**src/rtl/fft_qpsk_demap_pkg.sv**
```systemverilog
// Shared constants, state encoding and bank-word helpers for the FFT QPSK demapper.
package fft_qpsk_demap_pkg;
  localparam int NUM_BINS   = 1024;
  localparam int BANK_DEPTH = 512;
  localparam int ADDR_W     = 11;
  localparam int SAMPLE_W   = 16;
  localparam int WORD_W     = 32;
  localparam int BIN_W      = $clog2(NUM_BINS);
  localparam int BANK_BIT   = $clog2(BANK_DEPTH);

  // Bank words carry the real part in the upper half, imaginary in the lower half.
  localparam int RE_MSB = WORD_W - 1;
  localparam int RE_LSB = SAMPLE_W;
  localparam int IM_MSB = SAMPLE_W - 1;
  localparam int IM_LSB = 0;

  typedef enum logic [1:0] {ST_IDLE, ST_GRAB, ST_READ, ST_DRAIN} state_e;

  // Hard QPSK decision {b1, b0}; zero counts as non-negative.
  function automatic logic [1:0] qpsk_decide(input logic [WORD_W-1:0] word);
    logic signed [SAMPLE_W-1:0] re;
    logic signed [SAMPLE_W-1:0] im;
    re = word[RE_MSB:RE_LSB];
    im = word[IM_MSB:IM_LSB];
    return {re < 0, im < 0};
  endfunction
endpackage

```
**src/rtl/fft_qpsk_demap_byte_fifo.sv**
```systemverilog
// First-word-fall-through byte FIFO with an occupancy count for upstream credit.
module fft_qpsk_demap_byte_fifo #(
  parameter int DEPTH = 4
) (
  input  logic                    clk,
  input  logic                    rst,
  input  logic                    push,
  input  logic [7:0]              din,
  input  logic                    pop,
  output logic [7:0]              dout,
  output logic                    empty,
  output logic [$clog2(DEPTH):0]  count
);
  localparam int PTR_W = $clog2(DEPTH);
  localparam logic [PTR_W:0] FULL_CNT = (PTR_W + 1)'(DEPTH);

  logic [7:0]       mem_q [DEPTH];
  logic [PTR_W-1:0] wr_ptr_q, wr_ptr_d;
  logic [PTR_W-1:0] rd_ptr_q, rd_ptr_d;
  logic [PTR_W:0]   count_q, count_d;
  logic             do_push, do_pop;

  always_comb begin
    // NOTE: every signal gets a default first so no path through this block infers a latch.
    wr_ptr_d = wr_ptr_q;
    rd_ptr_d = rd_ptr_q;
    count_d  = count_q;
    do_push  = push && (count_q != FULL_CNT);
    do_pop   = pop && (count_q != '0);
    if (do_push) wr_ptr_d = wr_ptr_q + 1'b1;
    if (do_pop)  rd_ptr_d = rd_ptr_q + 1'b1;
    if (do_push && !do_pop)      count_d = count_q + 1'b1;
    else if (!do_push && do_pop) count_d = count_q - 1'b1;
  end

  always_ff @(posedge clk or posedge rst) begin
    if (rst) begin
      wr_ptr_q <= '0;
      rd_ptr_q <= '0;
      count_q  <= '0;
      // NOTE: the storage is reset too, so the head word (m_data) reads 0 rather than X out of reset.
      for (int i = 0; i < DEPTH; i++) mem_q[i] <= '0;
    end else begin
      // NOTE: non-blocking assignments keep every flop updating from the same pre-edge values.
      wr_ptr_q <= wr_ptr_d;
      rd_ptr_q <= rd_ptr_d;
      count_q  <= count_d;
      if (do_push) mem_q[wr_ptr_q] <= din;
    end
  end

  assign dout  = mem_q[rd_ptr_q];
  assign empty = (count_q == '0);
  assign count = count_q;
endmodule

```
**src/rtl/fft_qpsk_demap.sv**
```systemverilog
// Reads FFT bins from the two result banks, makes hard QPSK decisions and packs
// four symbols per byte onto a valid/ready stream.
module fft_qpsk_demap
  import fft_qpsk_demap_pkg::*;
#(
  parameter int FIRST_BIN    = 0,
  parameter int LAST_BIN     = 1023,
  parameter int READ_LATENCY = 2,
  parameter int FIFO_DEPTH   = 4
) (
  input  logic              clk,
  input  logic              rst,
  input  logic              start,
  output logic              busy,
  output logic              done,
  output logic              mem_sel,
  output logic              oce0,
  output logic              oce1,
  output logic              ce0,
  output logic              ce1,
  output logic              wre0,
  output logic              wre1,
  output logic [ADDR_W-1:0] ad0,
  output logic [ADDR_W-1:0] ad1,
  output logic [WORD_W-1:0] din0,
  output logic [WORD_W-1:0] din1,
  input  logic [WORD_W-1:0] dout0,
  input  logic [WORD_W-1:0] dout1,
  output logic [7:0]        m_data,
  output logic              m_valid,
  input  logic              m_ready
);
  localparam int CNT_W   = $clog2(FIFO_DEPTH) + 1;
  localparam int SYM_CAP = 4 * FIFO_DEPTH;
  localparam int USE_W   = $clog2(SYM_CAP + READ_LATENCY + 4) + 1;

  state_e                  state_q, state_d;
  logic [BIN_W-1:0]        k_q, k_d;
  logic [ADDR_W-1:0]       ad0_q, ad0_d, ad1_q, ad1_d;
  logic                    done_q, done_d;
  logic [READ_LATENCY-1:0] vld_q, vld_d, bank_q, bank_d;
  logic [5:0]              pack_q, pack_d;
  logic [1:0]              pack_cnt_q, pack_cnt_d;

  logic              issue, issue_bank, ce0_c, ce1_c;
  logic [ADDR_W-1:0] issue_addr;
  logic [USE_W-1:0]  in_flight, used;
  logic              ret_vld;
  logic [1:0]        sym;
  logic              push;
  logic [7:0]        push_data;
  logic              fifo_empty, pop;
  logic [CNT_W-1:0]  fifo_count;

  // Symbols already committed downstream of the issue point; issue only while they fit the FIFO.
  always_comb begin
    in_flight = '0;
    for (int i = 0; i < READ_LATENCY; i++) in_flight = in_flight + USE_W'(vld_q[i]);
    used = USE_W'({fifo_count, 2'b00}) + in_flight + USE_W'(pack_cnt_q);
  end

  always_comb begin
    state_d = state_q;
    k_d     = k_q;
    done_d  = 1'b0;
    issue   = 1'b0;
    case (state_q)
      ST_IDLE:  if (start) state_d = ST_GRAB;
      ST_GRAB: begin
        k_d     = BIN_W'(FIRST_BIN);
        state_d = ST_READ;
      end
      ST_READ: if (used < USE_W'(SYM_CAP)) begin
        issue = 1'b1;
        k_d   = k_q + 1'b1;
        if (k_q == BIN_W'(LAST_BIN)) state_d = ST_DRAIN;
      end
      ST_DRAIN: if ((vld_q == '0) && (pack_cnt_q == '0) && fifo_empty) begin
        done_d  = 1'b1;
        state_d = ST_IDLE;
      end
      default: state_d = ST_IDLE;
    endcase
  end

  always_comb begin
    issue_bank = k_q[BANK_BIT];
    issue_addr = ADDR_W'(k_q[BANK_BIT-1:0]);
    ce0_c      = issue && !issue_bank;
    ce1_c      = issue && issue_bank;
    ad0_d      = ce0_c ? issue_addr : ad0_q;
    ad1_d      = ce1_c ? issue_addr : ad1_q;
    vld_d      = vld_q << 1;
    bank_d     = bank_q << 1;
    vld_d[0]   = issue;
    bank_d[0]  = issue_bank;
  end

  // The bank tag travels with the read so the return word comes from the bank that was addressed.
  always_comb begin
    ret_vld    = vld_q[READ_LATENCY-1];
    sym        = qpsk_decide(bank_q[READ_LATENCY-1] ? dout1 : dout0);
    pack_d     = pack_q;
    pack_cnt_d = pack_cnt_q;
    push       = 1'b0;
    push_data  = {pack_q, sym};
    if (ret_vld) begin
      if (pack_cnt_q == 2'd3) begin
        push       = 1'b1;
        pack_cnt_d = 2'd0;
      end else begin
        pack_d     = {pack_q[3:0], sym};
        pack_cnt_d = pack_cnt_q + 2'd1;
      end
    end
  end

  always_ff @(posedge clk or posedge rst) begin
    if (rst) begin
      state_q    <= ST_IDLE;
      k_q        <= '0;
      ad0_q      <= '0;
      ad1_q      <= '0;
      done_q     <= 1'b0;
      vld_q      <= '0;
      bank_q     <= '0;
      pack_q     <= '0;
      pack_cnt_q <= '0;
    end else begin
      state_q    <= state_d;
      k_q        <= k_d;
      ad0_q      <= ad0_d;
      ad1_q      <= ad1_d;
      done_q     <= done_d;
      vld_q      <= vld_d;
      bank_q     <= bank_d;
      pack_q     <= pack_d;
      pack_cnt_q <= pack_cnt_d;
    end
  end

  fft_qpsk_demap_byte_fifo #(.DEPTH(FIFO_DEPTH)) u_fifo (
    .clk   (clk),
    .rst   (rst),
    .push  (push),
    .din   (push_data),
    .pop   (pop),
    .dout  (m_data),
    .empty (fifo_empty),
    .count (fifo_count)
  );

  assign pop     = m_valid && m_ready;
  assign m_valid = !fifo_empty;
  assign busy    = (state_q != ST_IDLE);
  assign mem_sel = !busy;
  assign done    = done_q;
  assign ce0     = ce0_c;
  assign ce1     = ce1_c;
  assign ad0     = ad0_d;
  assign ad1     = ad1_d;
  assign oce0    = 1'b1;
  assign oce1    = 1'b1;
  assign wre0    = 1'b0;
  assign wre1    = 1'b0;
  assign din0    = '0;
  assign din1    = '0;
endmodule

```
**config.mk**
```make
export PLATFORM = asap7
export DESIGN_NAME = fft_qpsk_demap
export DESIGN_NICKNAME = d
export VERILOG_FILES = /design/src/rtl/fft_qpsk_demap_pkg.sv /design/src/rtl/fft_qpsk_demap_byte_fifo.sv /design/src/rtl/fft_qpsk_demap.sv
export SDC_FILE = /design/constraint.sdc
export NUM_CORES = 1
export LEC_CHECK = 0
export BUFFER_PORTS_ARGS = -buffer_cell BUFx2_ASAP7_75t_R
export CAP_MARGIN = 20
export CORE_ASPECT_RATIO = 1.5
export CORE_MARGIN = 1.5
export CORE_UTILIZATION = 45
export CORNER = TC
export DETAILED_ROUTE_END_ITERATION = 7
export PLACE_DENSITY = 0.75
export SKIP_LAST_GASP = 1
export SYNTH_ARGS = -nofsm -noshare
export SYNTH_HDL_FRONTEND = slang
export SYNTH_HIERARCHICAL = 1
export SYNTH_MINIMUM_KEEP_SIZE = 0
export SYNTH_SLANG_ARGS = --single-unit
```
**constraint.sdc**
```tcl
# times in ps, capacitances in fF
create_clock -name clk -period 330 [get_ports clk]
set_input_delay 99 -clock clk [delete_from_list [all_inputs] [get_ports clk]]
set_output_delay 99 -clock clk [all_outputs]
set_load 5 [all_outputs]
```
==> results of run 1 <==
==> per-layer routing <==
layer  part of all wire, %  global-route usage, %  up-vias
M1                       -                      -     1802
M2                      30                   13.2     2652
M3                      58                   16.0      331
M4                     8.2                   2.15       89
M5                     3.9                   2.10        0
M6                       0                      0        0
M7                       0                      0        -
==> logic make-up after synthesis <==
family / after synthesis
adders and majority gates: 2
buffers and inverters: 155
xor gates and xnor gates: 6
other: 3
DFF: 86
AOI/OAI and AO/OA: 135
and+or+nand+nor: 119
==> stage by stage <==
| step | power [µW] | setup WS (ps) |
|---|---|---|
| after CTS | 1790 | -76.8 |
| after detailed placement | 1530 | -33.1 |
| after global placement | 1510 | -29.2 |
| after floorplan | 1360 | -44.2 |
| final | 1870 | -75.8 |
| after global routing | 1930 | -88.4 |
==> report_power, final <==
| part | total (µW) | internal [µW] | switching [µW] |
|---|---|---|---|
| clock | 190 | 94.6 | 95.7 |
| combinational | 1130 | 574 | 560 |
| sequential | 543 | 449 | 94.0 |
| total | 1870 | 1120 | 750 |
==> registers in the layout, summed over array words and instances (netlist names) <==
register and count:
ad0_q 11, ad1_q 11, bank_q 2, done 1, k_q 10, pack_cnt_q 2, pack_q 6, state_q 2
u_fifo/count 3, u_fifo/mem_q 32, u_fifo/rd_ptr_q 2, u_fifo/wr_ptr_q 2, vld_q 2
==> what timing repair did <==
action	4_1_cts	5_1_grt
gates resized for setup	41	29
cloned	1	3
hold buffers	0	0
setup buffers	19	10
endpoints found under the setup margin	36	36
pin swaps	3	11
==> cell usage in the layout, fill, tap and decap left out, types with 4 or more instances in the layout <==
cell type / instances
TIEHIx1_ASAP7_75t_R: 88
DFFASRHQNx1_ASAP7_75t_R: 86
BUFx3_ASAP7_75t_R: 81
TIELOx1_ASAP7_75t_R: 66
INVx1_ASAP7_75t_R: 57
OA21x2_ASAP7_75t_R: 53
NAND2x1_ASAP7_75t_R: 33
AO21x1_ASAP7_75t_R: 32
AND3x1_ASAP7_75t_R: 28
AOI21x1_ASAP7_75t_R: 21
BUFx6f_ASAP7_75t_R: 17
NAND2x2_ASAP7_75t_R: 14
OA211x2_ASAP7_75t_R: 13
AND2x2_ASAP7_75t_R: 10
BUFx4_ASAP7_75t_R: 10
BUFx2_ASAP7_75t_R: 10
OR3x1_ASAP7_75t_R: 5
OR4x1_ASAP7_75t_R: 4
AND4x1_ASAP7_75t_R: 4
NOR2x1_ASAP7_75t_R: 4
OAI21x1_ASAP7_75t_R: 4
OR2x2_ASAP7_75t_R: 4
NOR2x2_ASAP7_75t_R: 4
XNOR2x2_ASAP7_75t_R: 4
==> worst min-delay path by stage <==
stage                          from   endpoint  slack [ps]  depth (start not counted)
after detailed placement  bank_q[0]  bank_q[1]          48                          1
after global routing      bank_q[0]  bank_q[1]          50                          1
after floorplan           bank_q[0]  bank_q[1]          47                          1
after CTS                 bank_q[0]  bank_q[1]          48                          1
final                     bank_q[0]  bank_q[1]          47                          1
after global placement    bank_q[0]  bank_q[1]          48                          1
==> critical path, cell delays in order, from the launching register on <==
cell and delay (ps):
DFFASRHQNx1_ASAP7_75t_R 66, INVx2_ASAP7_75t_R 13, NAND2x1_ASAP7_75t_R 16, OA31x2_ASAP7_75t_R 35, BUFx6f_ASAP7_75t_R 24, BUFx6f_ASAP7_75t_R 19
AND3x1_ASAP7_75t_R 27, AOI21x1_ASAP7_75t_R 13, BUFx3_ASAP7_75t_R 26
==> final cells by class <==
class / count / area, µm²
Clock buffer: 13 / 1.68
Fill cell: 783 / 66.8
Inverter: 66 / 3.22
Multi-Input combinational cell: 262 / 28.0
Sequential cell: 86 / 32.6
Tap cell: 112 / 3.27
Tie cell: 154 / 6.74
Timing Repair Buffer: 113 / 11.2
==> results, run 1 <==
- At the end of the flow the core is filled with cells to 56.5%.
- Of the total synthesized cell area, the portion taken by XOR and XNOR cells is 1.38%.
- The placer congestion estimate is 0.538.
- Averaged over all synthesized cells, the footprint is 0.138 µm².
- The die width is 13.2 µm.
- The total clock buffers created by CTS is 9.
- For this block, the initial DRC count from the detailed router was 166.
- The die area is 241 µm².
- The fraction of synthesized cell area taken by the top area cell type is 46.6%.
- The die is 18.3 µm tall.
- The smallest setup slack after layout is -75.8 ps.
- The power density normalized to cell area is 21,500 nW/µm².
- The detailed-route DRC error count is 0.
- The portion of the post-synthesis area used by sequential elements is 46.6%.
- The worst hold path belongs to the class register to register.
- The number of H-tree levels is 3.
- The worst setup path is launched from a register.
- The count of vias placed by the detailed router is 4,874.
- The clock insertion delay at the later pin of the skew report is 64 ps.
- The smallest hold slack is 47.5 ps.
- Counting instances in the post-synthesis netlist gives the leading cell types as DFFASRHQNx1_ASAP7_75t_R, BUFx2_ASAP7_75t_R, INVx1_ASAP7_75t_R.
- The top achievable clock speed is 2460 MHz.
- The row count is 56.
- The total standard cell area after synthesis is 69.9 µm².
- The first global-routing pass estimated 2250 µm of wire.
- In this run the worst path has a maximum fanout of 6.
- The final reports fail on negative setup slack.
- The summed negative setup slack over all endpoints is -2167 ps.
- The analysis attributes to cell leakage a power of 0.0638 µW.
- The number of buffer cells added on primary ports is 43.
- The number of global-route vias before repair is 4,549.
- The placed standard-cell area is 80.3 µm².
- The clock tree buffer depth is 2.
- After detailed routing, the M3 layer carries 821 µm of wire.
- The post-synthesis share of cell area spent on and, or, nand and nor gates is 16.0%.
- At the end of the flow, the number of nets in the layout was 761.
- The routed wirelength normalized by instance count is 1.77 µm.
- The total wire length is 1420 µm.
- The post-route non-filler standard cell count is 806.
- Of all flip-flops after synthesis, the portion carrying an async set or reset was 100%.
- Counting cells, the worst reg-to-reg path comes to 11.
- The half-perimeter wire length after detailed placement is 1070 µm.
- STA puts the critical path data required time at 231 ps.
- The headroom to the max-slew limit is 55.5%.
- The capture point of the worst reg-to-reg path is u_fifo/count[1].
- The start of the worst register-to-register path is u_fifo/count[2].
- The total routed wire length on the M2 layer is 428 µm.
- Synthesis produced 506 cells.
- The final count of hold timing violations is 0.
- Across the run, the number of max-cap violations was 0.
- The number of library cell types mapped by synthesis is 42.
- Global routing used 6.94% of the available tracks.
- The area share of fa/ha/maj cells after synthesis is 0.480%.
- From synthesis to final layout, the design area changed by 24.0%.
- CTS saw 86 sinks.
- The number of warnings printed during yosys synthesis is 33.
- The count of pins over their slew limit is 0.
- The initial core utilization is 45.6%.
- The core region is 153 µm².
- In this run the register-to-register setup slack is -22 ps.
- STA classifies the critical path endpoint as an output pin.
- The share of post-route cells with drive strength above 1 is 36.3%.
- For the pin with the worst max-slew slack, the measured transition is 142 ps.
- The area of all placed cells without fillers is 86.7 µm².
- The total of endpoints with negative setup slack in the final report is 35.
- The flow ran to the end, but the final reports show violations.
- 0 antenna diodes ended up in the layout.
- The final global-route overflow total is 0.
- The synthesized design spends more area on one cell type than any other, namely DFFASRHQNx1_ASAP7_75t_R.
- On the final layout, the worst clock skew is 4.79 ps.
- The arrival time reported for the critical path endpoint is 307 ps.
- After synthesis the netlist holds a flip-flop and latch count of 86.
- Entering global routing, the biggest net connects 48 pins.
- Clock tree synthesis selected as its root buffer the cell BUFx4_ASAP7_75t_R.
- The critical path is of the register to output pin type.
- The area fraction in compound gates after synthesis is 20.9%.
- The I/O pin count is 172.
- The M4 wire length is 117 µm.
- The most instantiated library cell after synthesis is DFFASRHQNx1_ASAP7_75t_R.
- The critical path ends at ad0[0].
- Dividing the detail-routed via count by the number of cells gives 6.05.
- The ratio of final minimum period to clock period is 123%.
- After clock tree synthesis, the clock-pin slew on the worst setup and hold paths is 23 ps.
- The worst ir drop on vdd is 8550 µV.
- TritonCTS built the clock tree.
- By area, the combinational part of the netlist is dominated by compound AO/OA/AOI/OAI gates.
- The number of optimization iterations in the first detailed-route pass is 4.
- In this run the remaining antenna-violating nets after routing total 0.
- The routed design could run at a clock period as short as 406 ps.
- Setup repair after global routing could not meet its margin everywhere.
- After synthesis, the cell types taking the most area are DFFASRHQNx1_ASAP7_75t_R, BUFx2_ASAP7_75t_R, OA21x2_ASAP7_75t_R.
- In this run, placement finished with an instance count of 762.
- Among all flip-flop cells after synthesis, the most frequent one is DFFASRHQNx1_ASAP7_75t_R.
- Tracing the worst setup path back leads to its startpoint at u_fifo/count[0].
Power figures use the tool's default switching activity.
==> run 2, diff against run 1 <==
--- a/config.mk
+++ b/config.mk
@@ -12,7 +12,7 @@
 export CORE_UTILIZATION = 45
 export CORNER = TC
 export DETAILED_ROUTE_END_ITERATION = 7
-export PLACE_DENSITY = 0.75
+export PLACE_DENSITY = 0.72
 export SKIP_LAST_GASP = 1
 export SYNTH_ARGS = -nofsm -noshare
 export SYNTH_HDL_FRONTEND = slang
==> constraint.sdc (replaced) <==
# times in ps, capacitances in fF
create_clock -name clk -period 520 [get_ports clk]
set_input_delay 156 -clock clk [delete_from_list [all_inputs] [get_ports clk]]
set_output_delay 156 -clock clk [all_outputs]
set_load 5 [all_outputs]
==> run 2 against run 1 <==
Effect of this change: the flow now finishes without violations; worst hold slack lost 1.2 ps; count of clock-buffer cells in the layout shrank 3; routed wire length shrank 6.6%; combinational power shrank 49%; sequential share of layout area grew 3.4 points; sequential power shrank 36%; die area is the same; utilization shrank 4.7 points; final cell count shrank 6.3%; critical path depth shrank 2; critical path type unchanged.
==> results, run 2 (synthesis results as in run 1) <==
- The worst ir drop on vdd is 5070 µV (-41%).
- The worst-case clock skew came to 4.96 ps (+0.179 ps).
- The antenna cell count was 0 (unchanged).
- The summed negative setup slack over all endpoints is 0 ps (+2167 ps).
- The end point of the most critical hold path is bank_q[1].
- The flow ran to the end, and the final reports show no timing, DRC or antenna violations.
- The transition at the pin with the smallest max-transition slack is 200 ps (+57.3 ps).
- TritonCTS built the clock tree.
- The headroom to the max-slew limit was 37.6% (-18 points).
- By startpoint and endpoint, the worst setup path is classified as register to output pin.
- In the final layout, the registers with the most flip-flops are u_fifo/mem_q (32), ad0_q (11), ad1_q (11).
- The worst hold path belongs to the class register to register.
- The residual antenna-violating net count after detailed routing is 0 (unchanged).
- The power density normalized to cell area is 13,100 nW/µm² (-39%).
- The floorplan core area is 153 µm² (unchanged).
- The number of global-route vias before repair was 4,333 (-4.7%).
- The worst-case reg-to-reg path depth is 11 (unchanged).
- The count of pins over their slew limit is 0 (unchanged).
- The I/O pin count is 172 (unchanged).
- The row count came to 56 (unchanged).
- The critical path data required time came to 364 ps (+133 ps).
- The part of the power in registers came to 33.3% (+4.2 points).
- The number of H-tree levels is 3 (unchanged).
- The pin count of the biggest net entering global routing came to 48 (unchanged).
- The area of all placed cells without fillers is 79.4 µm² (-8.4%).
- The most flop-heavy register is u_fifo/mem_q.
- The clock insertion delay at the later pin of the skew report is 67 ps (+3 ps).
- The total routing usage reported by global routing is 6.75% (-0.19 points).
- The half-perimeter wire length after detailed placement is 1030 µm (-4.1%).
- The routed wirelength normalized by instance count is 1.76 µm (-0.30%).
- The master cell of the clock root buffer is BUFx4_ASAP7_75t_R.
- The peak fanout along the critical path came to 16 (+10).
- The count of vias placed by the detailed router was 4,498 (-7.7%).
- The portion of total power attributed to the clock network is 11.2% (+1.0 points).
- From synthesis to final layout, the design area changed by 13.6%.
- The clock transition at the register clock pins on the worst setup and hold paths after CTS is 28 ps (+5 ps).
- The max capacitance violation total was 0 (unchanged).
- The final count of hold timing violations is 0 (unchanged).
- The share of post-route cells with drive strength above 1 was 28.9% (-7.4 points).
- The instance count along the most critical hold path is 1 (unchanged).
- The share of total power consumed by net switching is 43.6% (+3.5 points).
- The final layout net count is 707 (-7.1%).
- The DRC marker count from the first detailed-route iteration is 131 (-21%).
- The global-route wire length before repair is 2170 µm (-3.6%).
- The number of buffer cells added on primary ports is 43 (unchanged).
- The clock tree buffer depth is 2 (unchanged).
- The minimum period implied by the final worst setup slack is 508 ps.
- The smallest setup slack after layout is 11.5 ps (+87.4 ps).
- The hold buffer count at CTS is 0 (unchanged).
- The cell leakage power is 0.0495 µW (-22%).
- The die height is 18.3 µm (unchanged).
- The logic gate share of total power is 55.6% (-5.1 points).
- The initial core utilization is 45.6% (unchanged).
- The via density per instance is 5.96 (-1.5%).
- The detailed-route DRC error count came to 0 (unchanged).
- The placer congestion estimate was 0.543 (+1.0%).
- The flip-flop count of the largest register, all copies and words added is 32 (unchanged).
- Derived from the worst setup path, the maximum achievable clock frequency is 1970 MHz.
- The number of optimization iterations in the first detailed-route pass is 3 (-1).
- The slack of the worst reg-to-reg path is 103 ps (+125 ps).
- The reported net switching power is 453 µW (-40%).
- The pre-CTS setup slack is 55.1 ps (+88.2 ps).
- The worst setup path is launched from a register.
- The arrival time reported for the critical path endpoint is 352 ps (+46 ps).
- The total power draw was 1040 µW (-44%).
- The placed standard-cell area is 76.6 µm² (-4.6%).
- The critical hold path startpoint is bank_q[0].
- The top cell types in the final layout, fill and taps aside, are TIEHIx1_ASAP7_75t_R, DFFASRHQNx1_ASAP7_75t_R, TIELOx1_ASAP7_75t_R.
- The total wire length is 1330 µm (-6.6%).
- The total number of clock tree sinks was 86 (unchanged).
- The library cell used most frequently in the layout, excluding fill and tap cells, is TIEHIx1_ASAP7_75t_R.
- The total of endpoints with negative setup slack in the final report is 0 (-100%).
- The die area came to 241 µm² (unchanged).
- The final global-route overflow total is 0 (unchanged).
- The ratio of final minimum period to clock period is 97.8%.
- The die width is 13.2 µm (unchanged).
- The endpoint identified for the worst register-to-register timing path is u_fifo/count[1].
- The internal power consumption is 586 µW (-48%).
- The type of destination of the critical path is an output pin.
- The worst register-to-register path begins at u_fifo/count[2].
- The total clock buffers created by CTS came to 9 (unchanged).
- The layout filler cell count is 833 (+6.4%).
run 2: area by class of cell:
class | instances | area, µm² | share of cell area [%]
clock inverter | 6 | 1.06 | 1.34
multi-input combinational | 262 | 27.2 | 34.2
timing repair buffer | 59 | 4.59 | 5.78
tap | 112 | 3.27 | 4.11
clock buffer | 10 | 0.991 | 1.25
inverter | 66 | 3.02 | 3.80
tie | 154 | 6.74 | 8.48
sequential | 86 | 32.6 | 41.0
run 2: power by group through the flow:
stage / sequential (µW) / combinational (µW) / clock [µW]
after detailed placement: 356 / 558 / 0
after global placement: 355 / 550 / 0
after CTS: 346 / 571 / 118
final: 346 / 577 / 116
after floorplan: 344 / 508 / 0
after global routing: 351 / 605 / 124
run 2: stage by stage:
stage	utilization (%)	std cells	hold WS, ps
after global routing	51.8	755	49.1
after floorplan	-	657	46.6
final	51.8	755	46.3
after global placement	49.9	731	47.7
after CTS	51.5	751	47.6
after detailed placement	49.9	731	48.8
run 2: routing by layer:
| metal | wire length [µm] | vias up | global-route usage [%] |
|---|---|---|---|
| M1 | - | 1697 | - |
| M2 | 442 | 2468 | 13.1 |
| M3 | 745 | 254 | 15.3 |
| M4 | 94 | 79 | 2.43 |
| M5 | 47 | 0 | 1.77 |
| M6 | 0 | 0 | 0 |
| M7 | 0 | - | 0 |
run 2: timing repair:
item / 4_1_cts / 5_1_grt
setup endpoints to repair: 22 / 17
setup buffers: 4 / 4
resized for setup: 1 / 0
run 2: critical path, stage by stage, from the launching register on:
cell and delay [ps]:
DFFASRHQNx1_ASAP7_75t_R 77, MAJx2_ASAP7_75t_R 36, OA31x2_ASAP7_75t_R 51, BUFx6f_ASAP7_75t_R 38, AND3x1_ASAP7_75t_R 32, AOI21x1_ASAP7_75t_R 14, BUFx2_ASAP7_75t_R 32
run 2: worst max-delay path by stage:
stage	start	slack (ps)	depth (start not counted)	end
after global placement	u_fifo/count[2]	59	7	ad1[1]
final	vld_q[1]	12	6	ad0[7]
after detailed placement	u_fifo/count[2]	55	7	ad1[3]
after floorplan	u_fifo/count[0]	107	6	ad1[4]
after CTS	vld_q[1]	2	6	ad0[7]
after global routing	vld_q[1]	-0.1	6	ad0[7]
==> run 3, diff against run 2 <==
--- a/config.mk
+++ b/config.mk
@@ -12,6 +12,7 @@
 export CORE_UTILIZATION = 45
 export CORNER = TC
 export DETAILED_ROUTE_END_ITERATION = 7
+export MAX_ROUTING_LAYER = M5
 export PLACE_DENSITY = 0.72
 export SKIP_LAST_GASP = 1
 export SYNTH_ARGS = -nofsm -noshare
==> constraint.sdc (replaced) <==
# times in ps, capacitances in fF
create_clock -name clk -period 550 [get_ports clk]
set_input_delay 165 -clock clk [delete_from_list [all_inputs] [get_ports clk]]
set_output_delay 165 -clock clk [all_outputs]
set_load 5 [all_outputs]
==> run 3 against run 2 <==
Effect of this change: total power is 6.6% lower; via count increased by 1.4%; cell area shrank 1.1%; utilization fell by 0.57 points; sequential power fell by 5%; clock skew increased by 0.055 ps; clock power shrank 10%; worst hold slack worse by 2.7 ps; final cell count down 0.53%; first-iteration DRC count fell by 6.1%; count of clock-buffer cells in the layout down 1; largest cell class unchanged.
==> results, run 3 (synthesis results as in run 1) <==
- The run finished with clean final reports.
- The summed negative setup slack over all endpoints is 0 ps (unchanged).
- The die height was 18.3 µm (unchanged).
- The largest registers in the layout are u_fifo/mem_q (32), ad0_q (11), ad1_q (11).
- TritonCTS built the clock tree.
- The reported net switching power is 425 µW (-6.3%).
- The via density per instance is 6.07 (+1.9%).
- The worst hold path terminates at bank_q[1].
- The worst ir drop on vdd is 4290 µV (-15%).
- The placer congestion estimate is 0.577 (+6.2%).
- The I/O pin count is 172 (unchanged).
- The DRC marker count from the first detailed-route iteration is 123 (-6.1%).
- The count of pins over their slew limit is 0 (unchanged).
- The number of optimization iterations in the first detailed-route pass came to 3 (unchanged).
- The slowest library cell on the worst path is DFFASRHQNx1_ASAP7_75t_R.
- The peak fanout along the critical path is 15 (-1).
- The share of post-route cells with drive strength above 1 was 28.5% (-0.44 points).
- The final global-route overflow total came to 0 (unchanged).
- The count of vias placed by the detailed router is 4,559 (+1.4%).
- The total of endpoints with negative setup slack in the final report is 0 (unchanged).
- The total number of clock tree sinks was 86 (unchanged).
- The total routing usage reported by global routing is 8.71% (+2.0 points).
- The clock insertion delay at the later pin of the skew report is 65 ps (about the same).
- The top achievable clock speed is 1860 MHz.
- The type of the tightest min-delay check is register to register.
- The slack of the worst reg-to-reg path is 152 ps (+49 ps).
- The share of total power consumed by net switching was 43.8% (+0.16 points).
- The worst-case reg-to-reg path depth is 12 (+1).
- The final count of hold timing violations is 0 (unchanged).
- The part of the power in registers is 34.1% (+0.8 points).
- The critical hold path startpoint is bank_q[0].
- The internal power consumption is 545 µW (-6.9%).
- The clock tree buffer depth is 2 (unchanged).
- The placed standard-cell area came to 76.4 µm² (-0.30%).
- The minimum period implied by the final worst setup slack is 537 ps.
- Setup repair after global routing left no endpoint under its margin.
- The arrival time reported for the critical path endpoint is 372 ps (+19 ps).
- The area of all placed cells without fillers is 78.6 µm² (-1.1%).
- The flip-flop count of the largest register, all copies and words added is 32 (unchanged).
- The half-perimeter wire length after detailed placement came to 1030 µm (about the same).
- The power density normalized to cell area was 12,300 nW/µm² (-5.6%).
- The die area was 241 µm² (unchanged).
- The cell leakage power is 0.0488 µW (-1.3%).
- The antenna cell count came to 0 (unchanged).
- The ratio of final minimum period to clock period is 97.6%.
- The row count is 56 (unchanged).
- The number of global-route vias before repair is 4,407 (+1.7%).
- The max capacitance violation total is 0 (unchanged).
- The final layout net count is 704 (-0.42%).
- The pin count of the biggest net entering global routing is 48 (unchanged).
- The global-route wire length before repair is 2140 µm (-1.4%).
- The instance count along the most critical hold path was 1 (unchanged).
- Traced cell by cell, the critical path runs through MAJx2 -> OA31x2 -> BUFx3 -> AND3x1 -> AOI21x1 -> BUFx2.
- The headroom to the max-slew limit is 38.1% (+0.47 points).
- The most flop-heavy register is u_fifo/mem_q.
- The die width is 13.2 µm (unchanged).
- The critical path data required time came to 385 ps (+21 ps).
- The startpoint identified for the worst register-to-register timing path is u_fifo/count[1].
- The endpoint identified for the worst register-to-register timing path is u_fifo/count[2].
- The number of buffer cells added on primary ports is 43 (unchanged).
- The most common library cell in the layout ignoring fill and taps is TIEHIx1_ASAP7_75t_R.
- The floorplan core area is 153 µm² (unchanged).
- The initial core utilization came to 45.6% (unchanged).
- The number of H-tree levels is 3 (unchanged).
- The clock transition at the register clock pins on the worst setup and hold paths after CTS came to 27 ps (about the same).
- The worst-case clock skew is 5.02 ps (+0.0547 ps).
- The logic gate share of total power is 55.2% (-0.4 points).
- The critical path startpoint category is a register.
- In the layout the commonest cells are TIEHIx1_ASAP7_75t_R, DFFASRHQNx1_ASAP7_75t_R, TIELOx1_ASAP7_75t_R.
- The master cell of the clock root buffer is BUFx4_ASAP7_75t_R.
- The layout filler cell count is 838 (+0.60%).
- The biggest cell delay along the critical path is 81 ps (+4 ps).
- The detailed-route DRC error count is 0 (unchanged).
- The routed wirelength normalized by instance count was 1.78 µm (+1.1%).
- The total clock buffers created by CTS is 9 (unchanged).
- STA classifies the critical path endpoint as an output pin.
- The setup path with the least slack is of type register to output pin.
- The transition at the pin with the smallest max-transition slack is 198 ps (-1.51 ps).
- The portion of total power attributed to the clock network is 10.7% (-0.5 points).
- The total wire length came to 1340 µm (+0.60%).
- The residual antenna-violating net count after detailed routing is 0 (unchanged).
- The area added between synthesis and finish is 12.4%.
==> run 3: changes by cell type in the layout (fill, tap and decap cells not counted) <==
cell and change:
CKINVDCx5p33_ASAP7_75t_R -2, INVx5_ASAP7_75t_R +2, BUFx6f_ASAP7_75t_R -1, BUFx2_ASAP7_75t_R -1, BUFx3_ASAP7_75t_R -2, INVx3_ASAP7_75t_R +1
INVx6_ASAP7_75t_R -1
==> run 3: through the flow <==
stage | setup slack, ps | total power [µW] | hold WS [ps] | cells | utilization [%]
finish | 13.1 | 970 | 43.6 | 751 | 51.2
global route | 0.518 | 1010 | 44.9 | 751 | 51.2
CTS | 4.69 | 966 | 44.2 | 744 | 50.8
detailed placement | 59.8 | 864 | 48.6 | 729 | 49.8
global placement | 66.3 | 856 | 47.9 | 729 | 49.8
floorplan | 128 | 806 | 46.6 | 657 | -
==> run 3: power groups by stage <==
stage | logic [µW] | clock network (µW) | registers (µW)
after detailed placement | 527 | 0 | 338
after CTS | 529 | 106 | 332
after global placement | 520 | 0 | 336
final | 536 | 104 | 330
after global routing | 560 | 111 | 335
after floorplan | 481 | 0 | 325
==> run 3: cell type report <==
cell class	instances	area (µm²)	area share, %
flip-flops and latches	86	32.6	41.5
multi-input cells	262	27.2	34.6
tie cells	154	6.74	8.57
repair buffers	56	4.27	5.44
clock inverters	6	0.583	0.742
clock buffers	9	0.919	1.17
well taps	112	3.27	4.16
inverters	66	3.02	3.84
==> run 3: routing by layer <==
layer / GRT usage, % / part of all wire [%] / wire length, µm / up-vias
M1: - / - / - / 1690
M2: 13.1 / 33 / 438 / 2493
M3: 14.6 / 53 / 715 / 304
M4: 2.04 / 7.8 / 104 / 72
M5: 2.72 / 5.8 / 78 / 0
M6: - / 0 / 0 / 0
M7: - / 0 / 0 / -
==> run 3: critical path, delay by kind of cell (launching register included) <==
family	cells	cell delay, ps
simple gates	1	37
compound gates	2	66
flops	1	81
fa+ha+maj	1	38
buf+inv	2	78
==> run 3: worst max path at each step <==
stage	from	end	slack, ps	cells after the start
floorplan	u_fifo/count[0]	ad1[4]	128	6
global placement	u_fifo/count[2]	ad1[9]	66	7
detailed placement	state_q[1]	ad1[9]	60	6
CTS	state_q[1]	ad1[9]	5	6
global route	u_fifo/count[2]	ad0[7]	0.5	7
finish	vld_q[1]	ad0[7]	13	6
==> run 3: timing repair <==
item / 4_1_cts / 5_1_grt
setup buffers: 0 / 7
gates resized for setup: 1 / 0
endpoints found under the setup margin: 12 / 13
pin swaps: 0 / 0
gates cloned: 0 / 0
hold buffers: 0 / 0
